The PDK used here is ASAP7 with modified .lib files: the timing, capacitance and power values were changed, while the .lef, .gds and wire RC files are unchanged. All results below are for the modified .lib, and differ from what the original PDK gives.

$ cat config.mk
export PLATFORM = asap7
export DESIGN_NAME = count_ctrl
export DESIGN_NICKNAME = d
export VERILOG_FILES = /design/src/rtl/count_ctrl.sv
export SDC_FILE = /design/constraint.sdc
export NUM_CORES = 1
export LEC_CHECK = 0
export BUFFER_PORTS_ARGS = -buffer_cell BUFx2_ASAP7_75t_R
export CELL_PAD_IN_SITES_DETAIL_PLACEMENT = 0
export CELL_PAD_IN_SITES_GLOBAL_PLACEMENT = 1
export CORE_MARGIN = 1
export CORE_UTILIZATION = 45
export CORNER = TC
export DETAILED_ROUTE_END_ITERATION = 12
export PLACE_DENSITY_LB_ADDON = 0.1
export REMOVE_ABC_BUFFERS = 1
export SLEW_MARGIN = 20
export SYNTH_ARGS = -nofsm -noshare
export SYNTH_HDL_FRONTEND = slang
export SYNTH_SLANG_ARGS = --single-unit
export TC_NLDM_LIB_FILES = /design/modified/asap7sc7p5t_AO_RVT_TT_nldm_211120.lib /design/modified/asap7sc7p5t_INVBUF_RVT_TT_nldm_220122.lib /design/modified/asap7sc7p5t_OA_RVT_TT_nldm_211120.lib /design/modified/asap7sc7p5t_SIMPLE_RVT_TT_nldm_211120.lib /design/modified/asap7sc7p5t_SEQ_RVT_TT_nldm_220123.lib
export TNS_END_PERCENT = 100
$ cat constraint.sdc
# times in ps, capacitances in fF
create_clock -name clk -period 380 [get_ports clk]
set_clock_uncertainty 10 [all_clocks]
set_input_delay 38 -clock clk [delete_from_list [all_inputs] [get_ports clk]]
set_output_delay 38 -clock clk [all_outputs]
set_load 1 [all_outputs]
$ cat src/rtl/count_ctrl.sv
// count_ctrl: command-driven up counter with one-shot and periodic modes
module count_ctrl #(
  parameter int WIDTH = 8
) (
  input  logic             clk,
  input  logic             reset,
  input  logic             cmd_valid,
  input  logic [1:0]       cmd_op,
  output logic             cmd_ready,
  input  logic [WIDTH-1:0] cfg_limit,
  input  logic             cfg_periodic,
  output logic [WIDTH-1:0] count,
  output logic             busy,
  output logic             tick,
  output logic             done
);
  typedef enum logic [2:0] {IDLE, LOAD, RUN, PAUSE, DONE} state_t;
  localparam logic [1:0] OP_START = 2'b00, OP_STOP = 2'b01, OP_PAUSE = 2'b10, OP_RESUME = 2'b11;
  state_t state, state_n;
  logic [WIDTH-1:0] count_n, limit_q, limit_n;
  logic periodic_q, periodic_n, tick_n, acc, at_limit;
  assign cmd_ready = reset & (state != LOAD);
  assign busy = (state == LOAD) | (state == RUN) | (state == PAUSE);
  assign done = state == DONE;
  assign acc = cmd_valid & cmd_ready;
  assign at_limit = count == limit_q;
  // next state: START/STOP override everything, then per-state counting rules
  always_comb begin
    state_n = state;
    count_n = count;
    limit_n = limit_q;
    periodic_n = periodic_q;
    tick_n = 1'b0;
    if (acc && cmd_op == OP_START) begin
      state_n = LOAD;
      count_n = '0;
      limit_n = cfg_limit;
      periodic_n = cfg_periodic;
    end else if (acc && cmd_op == OP_STOP) begin
      state_n = IDLE;
      count_n = '0;
    end else begin
      case (state)
        LOAD: begin
          state_n = RUN;
          count_n = '0;
        end
        RUN: begin
          if (at_limit && periodic_q) begin
            count_n = '0;
            tick_n = 1'b1;
            state_n = (acc && cmd_op == OP_PAUSE) ? PAUSE : RUN;
          end else if (at_limit) begin
            state_n = DONE;
          end else if (acc && cmd_op == OP_PAUSE) begin
            state_n = PAUSE;
          end else begin
            count_n = count + 1'b1;
          end
        end
        PAUSE: state_n = (acc && cmd_op == OP_RESUME) ? RUN : PAUSE;
        DONE: state_n = IDLE;
        default: state_n = state;
      endcase
    end
  end
  // state and datapath registers, cleared asynchronously
  always_ff @(posedge clk or negedge reset) begin
    if (!reset) begin
      state <= IDLE;
      count <= '0;
      limit_q <= '0;
      periodic_q <= 1'b0;
      tick <= 1'b0;
    end else begin
      state <= state_n;
      count <= count_n;
      limit_q <= limit_n;
      periodic_q <= periodic_n;
      tick <= tick_n;
    end
  end
endmodule

$ cat asap7_excerpts/config.mk
# From asap7/config.mk (excerpt)
# A value set with ?= is a default, which the design's own settings replace.
export DONT_USE_CELLS          = *x1p*_ASAP7* *xp*_ASAP7*
export DONT_USE_CELLS          += SDF* ICG*
export IO_PLACER_H             ?= M4
export IO_PLACER_V             ?= M5
export MIN_ROUTING_LAYER       ?= M2
export MIN_CLK_ROUTING_LAYER   ?= M4
export MAX_ROUTING_LAYER       ?= M7
$ cat asap7_excerpts/tech.lef
# From asap7/lef/asap7_tech_1x_201209.lef (excerpt)
LAYER M2
  TYPE ROUTING ;
  DIRECTION HORIZONTAL ;
  WIDTH 0.018 ;
  PITCH 0.045 0.036 ;
END M2
LAYER M3
  TYPE ROUTING ;
  DIRECTION VERTICAL ;
  PITCH 0.036 ;
  WIDTH 0.018 ;
END M3
LAYER M4
  TYPE ROUTING ;
  DIRECTION HORIZONTAL ;
  PITCH 0.048 ;
  WIDTH 0.024 ;
END M4
LAYER M5
  TYPE ROUTING ;
  DIRECTION VERTICAL ;
  PITCH 0.048 ;
  WIDTH 0.024 ;
END M5
LAYER M6
  TYPE ROUTING ;
  DIRECTION HORIZONTAL ;
  PITCH 0.064 ;
  WIDTH 0.032 ;
END M6
LAYER M7
  TYPE ROUTING ;
  DIRECTION VERTICAL ;
  PITCH 0.064 ;
  WIDTH 0.032 ;
  TYPE ROUTING ;
  DIRECTION VERTICAL ;
END M7
# From asap7/lef/asap7sc7p5t_28_R_1x_220121a.lef (excerpt)
SITE asap7sc7p5t
  CLASS CORE ;
  SIZE 0.054 BY 0.270 ;
END asap7sc7p5t
$ cat asap7_excerpts/setRC.tcl
# From asap7/setRC.tcl (excerpt)
# kohm/um and fF/um, for estimates until the routed wires are extracted.
set_layer_rc -layer M2 -resistance 4.62311E-02 -capacitance 1.84542E-01
set_layer_rc -layer M3 -resistance 3.63251E-02 -capacitance 1.53955E-01
set_layer_rc -layer M4 -resistance 2.03083E-02 -capacitance 1.89434E-01
set_layer_rc -layer M5 -resistance 1.93005E-02 -capacitance 1.71593E-01
set_layer_rc -layer M6 -resistance 1.18619E-02 -capacitance 1.76146E-01
set_layer_rc -layer M7 -resistance 1.25311E-02 -capacitance 1.47030E-01
set_wire_rc -signal -resistance 3.23151E-02 -capacitance 1.73323E-01
set_wire_rc -clock -resistance 5.13971E-02 -capacitance 1.44549E-01
$ cat asap7_excerpts/modified/cells.lib
/* modified .lib: these are not the original PDK's values */
/* An excerpt, not the whole library; the values are the modified ones that the flow read. It holds,
   for a selection of cell families, the type with the most instances after synthesis (run 1). Some
   cells of the worst setup path after layout (run 1) are included. Some of that path's arcs have
   their delay table, with only the index points near the path's slews and loads. Further tables are
   examples, with their first few index points only. All files have the units and conditions of the
   first. Other cells, attributes and tables are omitted. */
/* /design/modified/asap7sc7p5t_AO_RVT_TT_nldm_211120.lib (modified) */
library (asap7sc7p5t_AO_RVT_TT_nldm_211120) {
  delay_model : table_lookup;
  capacitive_load_unit (1,ff);
  leakage_power_unit : "1pW";
  time_unit : "1ps";
  voltage_unit : "1V";
  input_threshold_pct_fall : 50;
  input_threshold_pct_rise : 50;
  nom_voltage : 0.7;
  output_threshold_pct_fall : 50;
  output_threshold_pct_rise : 50;
  slew_lower_threshold_pct_fall : 10;
  slew_lower_threshold_pct_rise : 10;
  slew_upper_threshold_pct_fall : 90;
  slew_upper_threshold_pct_rise : 90;
  lu_table_template (delay_template_7x7_x1) {
    variable_1 : input_net_transition;
    variable_2 : total_output_net_capacitance;
  }
  cell (AO221x1_ASAP7_75t_R) {
    area : 0.1458;
    leakage_power () {
      value : 148.57;
    }
    pin (Y) {
      direction : output;
      function : "(A1 * A2) + (B1 * B2) + (C)";
      max_capacitance : 46.08;
      timing () {
        related_pin : "A1";
        timing_sense : positive_unate;
        timing_type : combinational;
        cell_rise (delay_template_7x7_x1) {
          index_1 ("5, 10, 20");
          index_2 ("0.72, 1.44, 2.88");
          values ( \
            "20.391, 23.4214, 28.6173", \
            "21.5384, 24.5662, 29.7616", \
            "24.1369, 27.1717, 32.3528" \
          );
        }
      }
    }
    pin (A1) {
      direction : input;
      capacitance : 0.424719;
      rise_capacitance : 0.418429;
      fall_capacitance : 0.424719;
    }
    pin (A2) {
      direction : input;
      capacitance : 0.393845;
      rise_capacitance : 0.391853;
      fall_capacitance : 0.393845;
    }
    pin (B1) {
      direction : input;
      capacitance : 0.466052;
      rise_capacitance : 0.465881;
      fall_capacitance : 0.466052;
    }
    pin (B2) {
      direction : input;
      capacitance : 0.436459;
      rise_capacitance : 0.436459;
      fall_capacitance : 0.431465;
    }
    pin (C) {
      direction : input;
      capacitance : 0.433492;
      rise_capacitance : 0.427727;
      fall_capacitance : 0.433492;
    }
  }
}
/* /design/modified/asap7sc7p5t_INVBUF_RVT_TT_nldm_220122.lib (modified) */
library (asap7sc7p5t_INVBUF_RVT_TT_nldm_211120) {
  lu_table_template (delay_template_7x7_x1) {
    variable_1 : input_net_transition;
    variable_2 : total_output_net_capacitance;
  }
  cell (BUFx2_ASAP7_75t_R) {
    area : 0.0729;
    pin (Y) {
      direction : output;
      function : "A";
      max_capacitance : 92.16;
      timing () {
        related_pin : "A";
        timing_sense : positive_unate;
        timing_type : combinational;
        cell_fall (delay_template_7x7_x1) {
          index_1 ("40, 80");
          index_2 ("1.44, 2.88, 5.76");
          values ( \
            "32.9957, 36.4295, 42.1892", \
            "42.6742, 46.3737, 52.4299" \
          );
        }
      }
    }
    pin (A) {
      direction : input;
      capacitance : 0.448794;
      rise_capacitance : 0.448794;
      fall_capacitance : 0.448753;
    }
  }
  cell (BUFx3_ASAP7_75t_R) {
    area : 0.08748;
    leakage_power () {
      value : 200.543;
    }
    pin (Y) {
      direction : output;
      function : "A";
      max_capacitance : 92.16;
    }
    pin (A) {
      direction : input;
      capacitance : 0.528856;
      rise_capacitance : 0.528856;
      fall_capacitance : 0.528835;
    }
  }
  cell (INVx1_ASAP7_75t_R) {
    area : 0.04374;
    leakage_power () {
      value : 36.8343;
    }
    pin (Y) {
      direction : output;
      function : "!A";
      max_capacitance : 46.08;
      timing () {
        related_pin : "A";
        timing_sense : negative_unate;
        timing_type : combinational;
        cell_rise (delay_template_7x7_x1) {
          index_1 ("5, 10, 20");
          index_2 ("0.72, 1.44");
          values ( \
            "5.94015, 8.46348", \
            "7.48145, 9.98967", \
            "9.97015, 13.131" \
          );
        }
      }
    }
    pin (A) {
      direction : input;
      capacitance : 0.607529;
      rise_capacitance : 0.607529;
      fall_capacitance : 0.607254;
    }
  }
}
/* /design/modified/asap7sc7p5t_OA_RVT_TT_nldm_211120.lib (modified) */
library (asap7sc7p5t_OA_RVT_TT_nldm_211120) {
  lu_table_template (delay_template_7x7_x1) {
    variable_1 : input_net_transition;
    variable_2 : total_output_net_capacitance;
  }
  power_lut_template (power_template_7x7_x1) {
    variable_1 : input_transition_time;
    variable_2 : total_output_net_capacitance;
  }
  cell (OA21x2_ASAP7_75t_R) {
    area : 0.10206;
    leakage_power () {
      value : 204.495;
    }
    pin (Y) {
      direction : output;
      function : "(A1 * B) + (A2 * B)";
      max_capacitance : 92.16;
      timing () {
        related_pin : "A1";
        timing_sense : positive_unate;
        timing_type : combinational;
        cell_rise (delay_template_7x7_x1) {
          index_1 ("5, 10, 20");
          index_2 ("1.44, 2.88");
          values ( \
            "17.0383, 20.0173", \
            "18.2668, 21.2438", \
            "20.9408, 23.8726" \
          );
        }
      }
      internal_power () {
        related_pin : "B";
        when : "(!A1 * A2)";
        rise_power (power_template_7x7_x1) {
          index_1 ("5, 10");
          index_2 ("1.44, 2.88");
          values ( \
            "0.121859, 0.127747", \
            "0.119261, 0.124972" \
          );
        }
      }
    }
    pin (A1) {
      direction : input;
      capacitance : 0.643433;
      rise_capacitance : 0.634688;
      fall_capacitance : 0.643433;
    }
    pin (A2) {
      direction : input;
      capacitance : 0.678474;
      rise_capacitance : 0.677352;
      fall_capacitance : 0.678474;
    }
    pin (B) {
      direction : input;
      capacitance : 0.664279;
      rise_capacitance : 0.664279;
      fall_capacitance : 0.655529;
    }
  }
}
/* /design/modified/asap7sc7p5t_SIMPLE_RVT_TT_nldm_211120.lib (modified) */
library (asap7sc7p5t_SIMPLE_RVT_TT_nldm_211120) {
  lu_table_template (delay_template_7x7_x1) {
    variable_1 : input_net_transition;
    variable_2 : total_output_net_capacitance;
  }
  power_lut_template (power_template_7x7_x1) {
    variable_1 : input_transition_time;
    variable_2 : total_output_net_capacitance;
  }
  cell (AND2x2_ASAP7_75t_R) {
    area : 0.08748;
    leakage_power () {
      value : 143.795;
    }
    pin (Y) {
      direction : output;
      function : "(A * B)";
      max_capacitance : 92.16;
      timing () {
        related_pin : "A";
        timing_sense : positive_unate;
        timing_type : combinational;
        cell_rise (delay_template_7x7_x1) {
          index_1 ("5, 10, 20");
          index_2 ("1.44, 2.88");
          values ( \
            "17.4632, 20.6834", \
            "18.5518, 21.7623", \
            "20.6265, 23.8314" \
          );
        }
      }
    }
    pin (A) {
      direction : input;
      capacitance : 0.541325;
      rise_capacitance : 0.541325;
      fall_capacitance : 0.526515;
    }
    pin (B) {
      direction : input;
      capacitance : 0.589481;
      rise_capacitance : 0.589148;
      fall_capacitance : 0.589481;
    }
  }
  cell (NAND2x1_ASAP7_75t_R) {
    area : 0.08748;
    leakage_power () {
      value : 121.343;
    }
    pin (Y) {
      direction : output;
      function : "(!A) + (!B)";
      max_capacitance : 46.08;
      timing () {
        related_pin : "A";
        timing_sense : negative_unate;
        timing_type : combinational;
        cell_rise (delay_template_7x7_x1) {
          index_1 ("80, 160, 320");
          index_2 ("1.44, 2.88");
          values ( \
            "27.878, 35.1617", \
            "38.5222, 48.4551", \
            "54.0948, 67.6679" \
          );
        }
      }
      internal_power () {
        related_pin : "B";
        rise_power (power_template_7x7_x1) {
          index_1 ("5, 10, 20");
          index_2 ("0.72, 1.44");
          values ( \
            "0.12991, 0.135077", \
            "0.124799, 0.128848", \
            "0.119743, 0.122824" \
          );
        }
      }
    }
    pin (A) {
      direction : input;
      capacitance : 0.92087;
      rise_capacitance : 0.92087;
      fall_capacitance : 0.887193;
    }
    pin (B) {
      direction : input;
      capacitance : 0.921008;
      rise_capacitance : 0.919624;
      fall_capacitance : 0.921008;
    }
  }
  cell (NOR2x1_ASAP7_75t_R) {
    area : 0.08748;
    leakage_power () {
      value : 80.4215;
    }
    pin (Y) {
      direction : output;
      function : "(!A * !B)";
      max_capacitance : 46.08;
      timing () {
        related_pin : "B";
        timing_sense : negative_unate;
        timing_type : combinational;
        cell_fall (delay_template_7x7_x1) {
          index_1 ("20, 40");
          index_2 ("2.88, 5.76");
          values ( \
            "29.4032, 43.3625", \
            "38.7824, 53.8628" \
          );
        }
      }
    }
    pin (A) {
      direction : input;
      capacitance : 1.14155;
      rise_capacitance : 1.09867;
      fall_capacitance : 1.14155;
    }
    pin (B) {
      direction : input;
      capacitance : 1.15959;
      rise_capacitance : 1.15959;
      fall_capacitance : 1.15677;
    }
  }
  cell (OR2x2_ASAP7_75t_R) {
    area : 0.08748;
    leakage_power () {
      value : 105.13;
    }
    pin (Y) {
      direction : output;
      function : "(A) + (B)";
      max_capacitance : 92.16;
      timing () {
        related_pin : "A";
        timing_sense : positive_unate;
        timing_type : combinational;
        cell_rise (delay_template_7x7_x1) {
          index_1 ("5, 10, 20");
          index_2 ("1.44, 2.88, 5.76");
          values ( \
            "17.1949, 20.3303, 25.939", \
            "18.8344, 21.9846, 27.596", \
            "21.9639, 25.0734, 30.6825" \
          );
        }
      }
    }
    pin (A) {
      direction : input;
      capacitance : 0.461112;
      rise_capacitance : 0.450867;
      fall_capacitance : 0.461112;
    }
    pin (B) {
      direction : input;
      capacitance : 0.473895;
      rise_capacitance : 0.473895;
      fall_capacitance : 0.472799;
    }
  }
  cell (TIEHIx1_ASAP7_75t_R) {
    area : 0.04374;
    leakage_power () {
      value : 0.727771;
    }
    pin (H) {
      direction : output;
      function : "1";
    }
  }
  cell (XNOR2x2_ASAP7_75t_R) {
    area : 0.16038;
    leakage_power () {
      value : 167.941;
    }
    pin (Y) {
      direction : output;
      function : "(A * B) + (!A * !B)";
      max_capacitance : 92.16;
      timing () {
        related_pin : "A";
        timing_sense : positive_unate;
        timing_type : combinational;
        when : "B";
        cell_rise (delay_template_7x7_x1) {
          index_1 ("5, 10");
          index_2 ("1.44, 2.88");
          values ( \
            "27.0364, 31.5991", \
            "28.4619, 33.024" \
          );
        }
      }
    }
    pin (A) {
      direction : input;
      capacitance : 1.00183;
      rise_capacitance : 0.997445;
      fall_capacitance : 1.00183;
    }
    pin (B) {
      direction : input;
      capacitance : 0.968558;
      rise_capacitance : 0.968558;
      fall_capacitance : 0.860843;
    }
  }
}
/* /design/modified/asap7sc7p5t_SEQ_RVT_TT_nldm_220123.lib (modified) */
library (asap7sc7p5t_SEQ_RVT_TT_nldm_220123) {
  lu_table_template (delay_template_7x7) {
    variable_1 : input_net_transition;
    variable_2 : total_output_net_capacitance;
  }
  power_lut_template (passive_power_template_7x1) {
    variable_1 : input_transition_time;
  }
  cell (DFFASRHQNx1_ASAP7_75t_R) {
    area : 0.37908;
    leakage_power () {
      value : 225.073;
    }
    pin (QN) {
      direction : output;
      function : "IQN";
      max_capacitance : 46.08;
      timing () {
        related_pin : "CLK";
        timing_sense : non_unate;
        timing_type : rising_edge;
        cell_fall (delay_template_7x7) {
          index_1 ("20, 40, 80");
          index_2 ("5.76, 11.52");
          values ( \
            "93.4541, 117.021", \
            "99.6362, 123.22", \
            "108.601, 132.189" \
          );
        }
      }
    }
    pin (CLK) {
      direction : input;
      capacitance : 0.393464;
      rise_capacitance : 0.393464;
      fall_capacitance : 0.391932;
      internal_power () {
        when : "(!D * !RESETN * !SETN * !QN)";
        rise_power (passive_power_template_7x1) {
          index_1 ("5, 10, 20");
          values ( \
            "0.256333, 0.253544, 0.248859" \
          );
        }
      }
    }
    pin (D) {
      direction : input;
      capacitance : 0.477427;
      rise_capacitance : 0.477427;
      fall_capacitance : 0.474942;
    }
    pin (RESETN) {
      direction : input;
      capacitance : 0.628821;
      rise_capacitance : 0.628821;
      fall_capacitance : 0.626725;
    }
    pin (SETN) {
      direction : input;
      capacitance : 0.917532;
      rise_capacitance : 0.915654;
      fall_capacitance : 0.917532;
    }
    ff (IQN,IQNN) {
      clear : "!SETN";
      clocked_on : "CLK";
      next_state : "!D";
      preset : "!RESETN";
    }
  }
}
Results with the modified .lib:
# Use of the excerpt's cells after synthesis (run 1)
# synth_cell_usage
cell_type	count	total_area_um2
DFFASRHQNx1	21	7.961
INVx1	16	0.700
NAND2x1	15	1.312
OA21x2	11	1.123
AND2x2	10	0.875
NOR2x1	9	0.787
AO221x1	7	1.021
BUFx3	7	0.612
XNOR2x2	5	0.802
BUFx2	3	0.219
OR2x2	2	0.175
TIEHIx1	1	0.044
other types (21)	46	5.890
total	153	21.520

# Slew, load and delay along the final worst setup path (run 1)
# With extracted wires. A load is pins plus wire; the timer also models wire resistance, so a delay can differ from the table's value at that load.
# layout_launch
kind	register to output
launch_clock_arrival_ps	48.8
# layout_arcs
cell_type	pins	edge_in_out	wire_delay_in_ps	input_slew_ps	load_fF	arc_delay_ps
DFFASRHQNx1	CLK to QN	rise to fall	0.0	35.6	8.58	108.9
NAND2x1	A to Y	fall to rise	1.9	86.0	2.41	33.6
NOR2x1	B to Y	rise to fall	0.1	36.0	3.33	39.1
BUFx2	A to Y	fall to fall	0.3	60.8	1.13	37.2
# layout_capture
arrival_ps	270.0
required_time_ps	332.0
path_slack_ps	62.0

Results with the modified .lib:
==> results.json, run 1 <==
{
  "crit_path_start_kind": "flip-flop",
  "cts.sinks": 21,
  "r2r-end": "count[5]$_DFFE_PN0P_",
  "intPower_uw": 124,
  "crit_required_ps": 332,
  "grt_pass1_vias": 1408,
  "instances_no_fill": 248,
  "finalSetupTns_ps": 0,
  "cts_setup_buffers": 0,
  "netlist_top_cells_area": "DFFASRHQNx1 37%, NAND2x1 6.1%, OA21x2 5.2%",
  "tritoncts": "done",
  "min_period_ps": 318,
  "ant_nets": 0,
  "yosysMostFrequentCell": "DFFASRHQNx1",
  "ys_seq_elements": 21,
  "post-route-period-util": 0.837,
  "numCtsBuffers": 3,
  "cts.root.buffer_cell": "BUFx2",
  "cts.clk_slew.worst_paths_ps": 36,
  "rsz0062_at_grt": "no",
  "syn_avg_cell_area_um2": 0.141,
  "synth_top_cell_by_area": "DFFASRHQNx1",
  "maxSlewViolCount": 0,
  "htree_levels": 1,
  "cp-end-kind": "output pin",
  "synth_warnings": 1,
  "synth_cells": 153,
  "p_sw_uw": 84.2,
  "reg2reg_from": "count[1]$_DFFE_PN0P_",
  "hold_class": "in2reg",
  "core_area_um2": 46.3,
  "utilization": 0.544,
  "n_fill_cell": 267,
  "power.density_mw_per_mm2": 8280,
  "syn2layout_area_growth_pct": 17.0,
  "yosysTopAreaCellShare": 0.370,
  "hold_violations": 0,
  "clockPowerShare": 0.129,
  "drive_above_1_share": 0.429,
  "path_class": "reg2out",
  "finalSetupViolations": 0,
  "synth_commonest_cells": "21 x DFFASRHQNx1, 16 x INVx1, 15 x NAND2x1",
  "cts_buffer_depth": 2,
  "io-pin-count": 26,
  "seq_area_frac_synth": 0.370,
  "die_h_um": 8.92,
  "ys_async_sr_fraction": 1.00,
  "timing.hold.worst_path_depth": 3,
  "arrival_ps": 270,
  "num_antenna_cells": 0,
  "p_leak_uw": 0.0170,
  "postCtsHoldBufs": 11,
  "drc": 0,
  "netlist_area_um2": 21.5,
  "routabilityCongestion": 0.502,
  "r2r_cells": 5,
  "switching_share": 0.404,
  "first_pass_iters": 2,
  "grt.total_usage": 0.0643,
  "synthFlopType": "DFFASRHQNx1",
  "drv_cap": 0,
  "r2r_slack_ps": 77,
  "slew_headroom": 0.642,
  "outcome": "completed",
  "cts_resized": 0,
  "tightest_slew_ps": 115,
  "grt-ovfl-total": 0,
  "initial_core_util": 0.465,
  "peakVddDrop_v": 0.00172,
  "seqPwrFrac": 0.447,
  "clk_latency_ps": 49,
  "wl_um": 383,
  "nets": 213,
  "grt_pass1_wl_um": 652,
  "num_vias": 1500,
  "row_count": 25,
  "dp.cells": 233,
  "fmax_mhz": 3140,
  "vias_per_cell": 6.05,
  "min_to": "limit_q[3]$_DFFE_PN0P_",
  "place.detailed.hpwl_um": 299,
  "fp.dieW_um": 8.92,
  "die_area_um2": 79.5,
  "port_buffers": 25,
  "grt_max_degree": 18,
  "synth.distinct_cells": 33,
  "route.detailed.wl_per_inst_um": 1.54,
  "cp_max_fo": 10,
  "worstHoldStart": "cfg_limit[3]",
  "drtIter0Drc": 34,
  "pwr-share-comb": 0.425
}
==> layout by cell type (no fill, tap or decap), types with 7 or more instances in the layout <==
cell type	instances
BUFx2	40
DFFASRHQNx1	21
TIEHIx1	21
INVx1	16
NAND2x1	15
OA21x2	11
AND2x2	10
NOR2x1	9
AO221x1	7
==> layout make-up <==
| class | count | area, µm² | area share |
|---|---|---|---|
| clock buffer | 4 | 0.292 | 0.0116 |
| tie | 21 | 0.919 | 0.0365 |
| timing repair buffer | 37 | 2.71 | 0.108 |
| sequential | 21 | 7.96 | 0.316 |
| tap | 50 | 1.46 | 0.0579 |
| inverter | 16 | 0.700 | 0.0278 |
| multi-input combinational | 99 | 11.1 | 0.442 |
==> critical path: stages (launching register included) <==
cell	delay, ps
DFFASRHQNx1	109
NAND2x1	34
NOR2x1	39
BUFx2	37
==> metrics by stage <==
| stage | instance area, µm² | setup slack, ps | total power, µW | hold slack (ps) |
|---|---|---|---|---|
| after floorplan | 20.7 | 95.7 | 164 | 4.93 |
| after global placement | 24.1 | 84.9 | 182 | 31.4 |
| after detailed placement | 24.1 | 80.2 | 182 | 31.5 |
| after CTS | 25.2 | 61.4 | 210 | 6.43 |
| after global routing | 25.2 | 51.7 | 218 | 3.30 |
| final | 25.2 | 62.0 | 209 | 7.21 |
==> worst max-delay path by stage <==
stage                                       to                  from
after global placement    count[6]$_DFFE_PN0P_  count[1]$_DFFE_PN0P_
after CTS                                 done  state[0]$_DFFE_PN0P_
final                                     done  state[0]$_DFFE_PN0P_
after global routing                      done  state[0]$_DFFE_PN0P_
after detailed placement  count[5]$_DFFE_PN0P_  count[0]$_DFFE_PN0P_
after floorplan           count[5]$_DFFE_PN0P_  count[0]$_DFFE_PN0P_
==> sequential cells by signal, indices dropped and copies added, names as in the netlist <==
name        flops
state           3
periodic_q      1
tick            1
limit_q         8
count           8
==> cells by family (layout without fill, tap and decap cells) <==
logic type / Yosys count / after routing / share of synthesized area
other: 1 / 21 / 0.00203
flip-flops: 21 / 21 / 0.370
AND/OR/NAND/NOR: 58 / 58 / 0.260
AO/OA/AOI/OAI: 32 / 32 / 0.188
buffers and inverters: 32 / 57 / 0.110
XOR/XNOR: 9 / 9 / 0.0691
==> per-layer routing <==
layer  global-route usage  vias up  wire [µm]
M1                      -      589          -
M2                  0.154      819        165
M3                  0.123       77        179
M4                 0.0194       15         27
M5                 0.0176        0         11
M6                      0        0          0
M7                      0        -          0
==> power by group through the flow <==
stage                     logic, µW  clock network (µW)  registers, µW
after CTS                      88.9                27.1           93.5
after detailed placement       86.8                   0           95.5
after global placement         87.1                   0           95.0
after global routing           93.7                29.1           95.2
final                          88.5                26.9           93.1
after floorplan                72.2                   0           91.9
Power figures use the tool's default switching activity.
==> run 2, diff against run 1 <==
--- a/config.mk
+++ b/config.mk
@@ -5,11 +5,12 @@
 export SDC_FILE = /design/constraint.sdc
 export NUM_CORES = 1
 export LEC_CHECK = 0
+export ABC_AREA = 1
 export BUFFER_PORTS_ARGS = -buffer_cell BUFx2_ASAP7_75t_R
 export CELL_PAD_IN_SITES_DETAIL_PLACEMENT = 0
 export CELL_PAD_IN_SITES_GLOBAL_PLACEMENT = 1
 export CORE_MARGIN = 1
-export CORE_UTILIZATION = 45
+export CORE_UTILIZATION = 41
 export CORNER = TC
 export DETAILED_ROUTE_END_ITERATION = 12
 export PLACE_DENSITY_LB_ADDON = 0.1
==> constraint.sdc (replaced) <==
# times in ps, capacitances in fF
create_clock -name clk -period 260 [get_ports clk]
set_clock_uncertainty 10 [all_clocks]
set_input_delay 26 -clock clk [delete_from_list [all_inputs] [get_ports clk]]
set_output_delay 26 -clock clk [all_outputs]
set_load 1 [all_outputs]
Results with the modified .lib:
==> run 2 against run 1 <==
- the run now ends with setup timing unresolved
- highest routed layer unchanged
- critical path type unchanged
- combinational power increased to 5.5 times the previous value
- clock power up 48%
- die area up 25%
- non-clock buffer count is 68 higher
==> results.json, run 2 <==
{
  "outcome": "finished with violations",
  "violations": "setup timing",
  "synth_top_cell_by_area": "DFFASRHQNx1",
  "core_area_um2": 61.7,
  "grt.total_usage": 0.0677,
  "slew_headroom": 0.786,
  "ys_async_sr_fraction": 1.00,
  "post-route-period-util": 1.06,
  "num_antenna_cells": 0,
  "rsz0062_at_grt": "yes",
  "num_vias": 1981,
  "fp.dieW_um": 9.95,
  "final_common_cell": "BUFx3",
  "synth_cells": 206,
  "die_h_um": 9.95,
  "first_pass_iters": 3,
  "synth_warnings": 1,
  "mostFrequentLayoutCells": "49 x BUFx3, 45 x BUFx2, 44 x NAND2x1",
  "fmax_mhz": 3620,
  "die_area_um2": 99.0,
  "p_leak_uw": 0.0351,
  "routabilityCongestion": 0.529,
  "hold_violations": 0,
  "cts_buffer_depth": 2,
  "grt-ovfl-total": 0,
  "row_count": 29,
  "setup_ws_ps": -16.5,
  "numCtsBuffers": 3,
  "syn2layout_area_growth_pct": 46.3,
  "final_area_um2": 37.9,
  "ys_seq_elements": 21,
  "hold_slack_ps": 2.32,
  "grt_pass1_wl_um": 860,
  "peakVddDrop_v": 0.00407,
  "clk_latency_ps": 51,
  "top_regs": "count (8), limit_q (8), state (3)",
  "utilization": 0.614,
  "wl_um": 500,
  "synth_commonest_cells": "49 x NAND2x1, 32 x INVx1, 21 x DFFASRHQNx1",
  "cts.root.buffer_cell": "BUFx2",
  "power.density_mw_per_mm2": 17200,
  "htree_levels": 1,
  "nets": 343,
  "crit_path_start_kind": "flip-flop",
  "route.detailed.wl_per_inst_um": 1.30,
  "synthFlopType": "DFFASRHQNx1",
  "drtIter0Drc": 4,
  "syn_avg_cell_area_um2": 0.126,
  "seq_area_frac_synth": 0.307,
  "cts.clk_slew.worst_paths_ps": 39,
  "place.detailed.hpwl_um": 376,
  "netlist_top_cells_area": "DFFASRHQNx1 31%, NAND2x1 17%, NAND3x1 7.4%",
  "grt_max_degree": 23,
  "initial_core_util": 0.420,
  "drive_above_1_share": 0.506,
  "placed_area_um2": 33.6,
  "crit_required_ps": 224,
  "tightest_slew_ps": 68.4,
  "finalSetupViolations": 12,
  "yosysTopAreaCellShare": 0.307,
  "vias_per_cell": 5.13,
  "cp-end-kind": "output pin",
  "io-pin-count": 26,
  "total_power_uw": 651,
  "maxSlewViolCount": 0,
  "yosysMostFrequentCell": "NAND2x1",
  "arrival_ps": 241,
  "netlist_area_um2": 25.9,
  "port_buffers": 25,
  "cp_max_fo": 3,
  "hold_class": "in2async",
  "ant_nets": 0,
  "register_area_um2": 7.96,
  "n_fill_cell": 372,
  "multi_input_area_um2": 15.2,
  "drc": 0,
  "synth.distinct_cells": 25,
  "cts.sinks": 21,
  "tritoncts": "done",
  "path_class": "reg2out",
  "drv_cap": 0,
  "grt_pass1_vias": 2024,
  "min_period_ps": 277
}
## run 2: cell type report
class,count,share of cell area
Multi-Input combinational cell,132,0.402
Timing Repair Buffer,105,0.248
Sequential cell,21,0.210
Inverter,45,0.0642
Tap cell,58,0.0446
Tie cell,21,0.0242
Clock buffer,3,0.00577
Clock inverter,1,0.00154
## run 2: metal layers
metal	vias up	wire, µm	GRT usage
M3	63	248	0.142
M2	1051	200	0.148
M5	0	15	0.0190
M1	847	-	-
M4	20	35	0.0182
M7	-	0	0
M6	0	0	0
## run 2: critical path: stages (launching register included)
cell         delay (ps)
DFFASRHQNx1          77
BUFx3                31
BUFx6f               20
OR3x1                30
INVx1                11
BUFx3                19
## run 2: repair_timing
action | in CTS | in global routing
setup buffers | 13 | 4
pin swaps | 27 | 8
hold buffers | 19 | 0
resized for setup | 21 | 5
endpoints found under the hold margin | 30 | 0
setup endpoints to repair | 13 | 13
## run 2: cells by family (layout without fill, tap and decap cells)
kind of cell              count (synthesis)  after routing  share of synthesized area
DFF                                      21             21                      0.307
other                                     1             21                    0.00169
AOI/OAI and AO/OA                        34             34                      0.147
buffers and inverters                    52            154                      0.132
xor gates and xnor gates                  4              4                     0.0248
and+or+nand+nor                          94             94                      0.388
## run 2: worst paths after layout
kind                                   startpoint                      to  slack, ps  cells past startpoint
max                          state[2]$_DFFE_PN0P_                    done        -17                      5
min                                         reset    state[2]$_DFFE_PN0P_          2                      3
max reg2reg                  count[0]$_DFFE_PN0P_    count[2]$_DFFE_PN0P_        -14                     11
min reg2reg                periodic_q$_DFFE_PN0P_          tick$_DFF_PN0_         62                      2
max in group asynchronous                   reset  limit_q[5]$_DFFE_PN0P_        211                      3
min in group clk                        cmd_op[0]    state[0]$_DFFE_PN0P_          6                      8
## run 2: per-stage QoR
step	cells	setup TNS, ps	worst slack [ps]
after floorplan	219	-181	-21.6
after global placement	349	-77.8	-9.59
after detailed placement	349	-96.6	-12.0
after CTS	383	-133	-16.9
after global routing	386	-231	-26.3
final	386	-121	-16.5
## run 2: power breakdown
group / switching [µW] / total [µW] / leakage (µW) / internal (µW)
combinational: 256 / 484 / 0.0323 / 227
sequential: 20.4 / 128 / 0.00257 / 107
clock: 28.8 / 39.7 / 0.000237 / 10.8
total: 305 / 651 / 0.0351 / 346
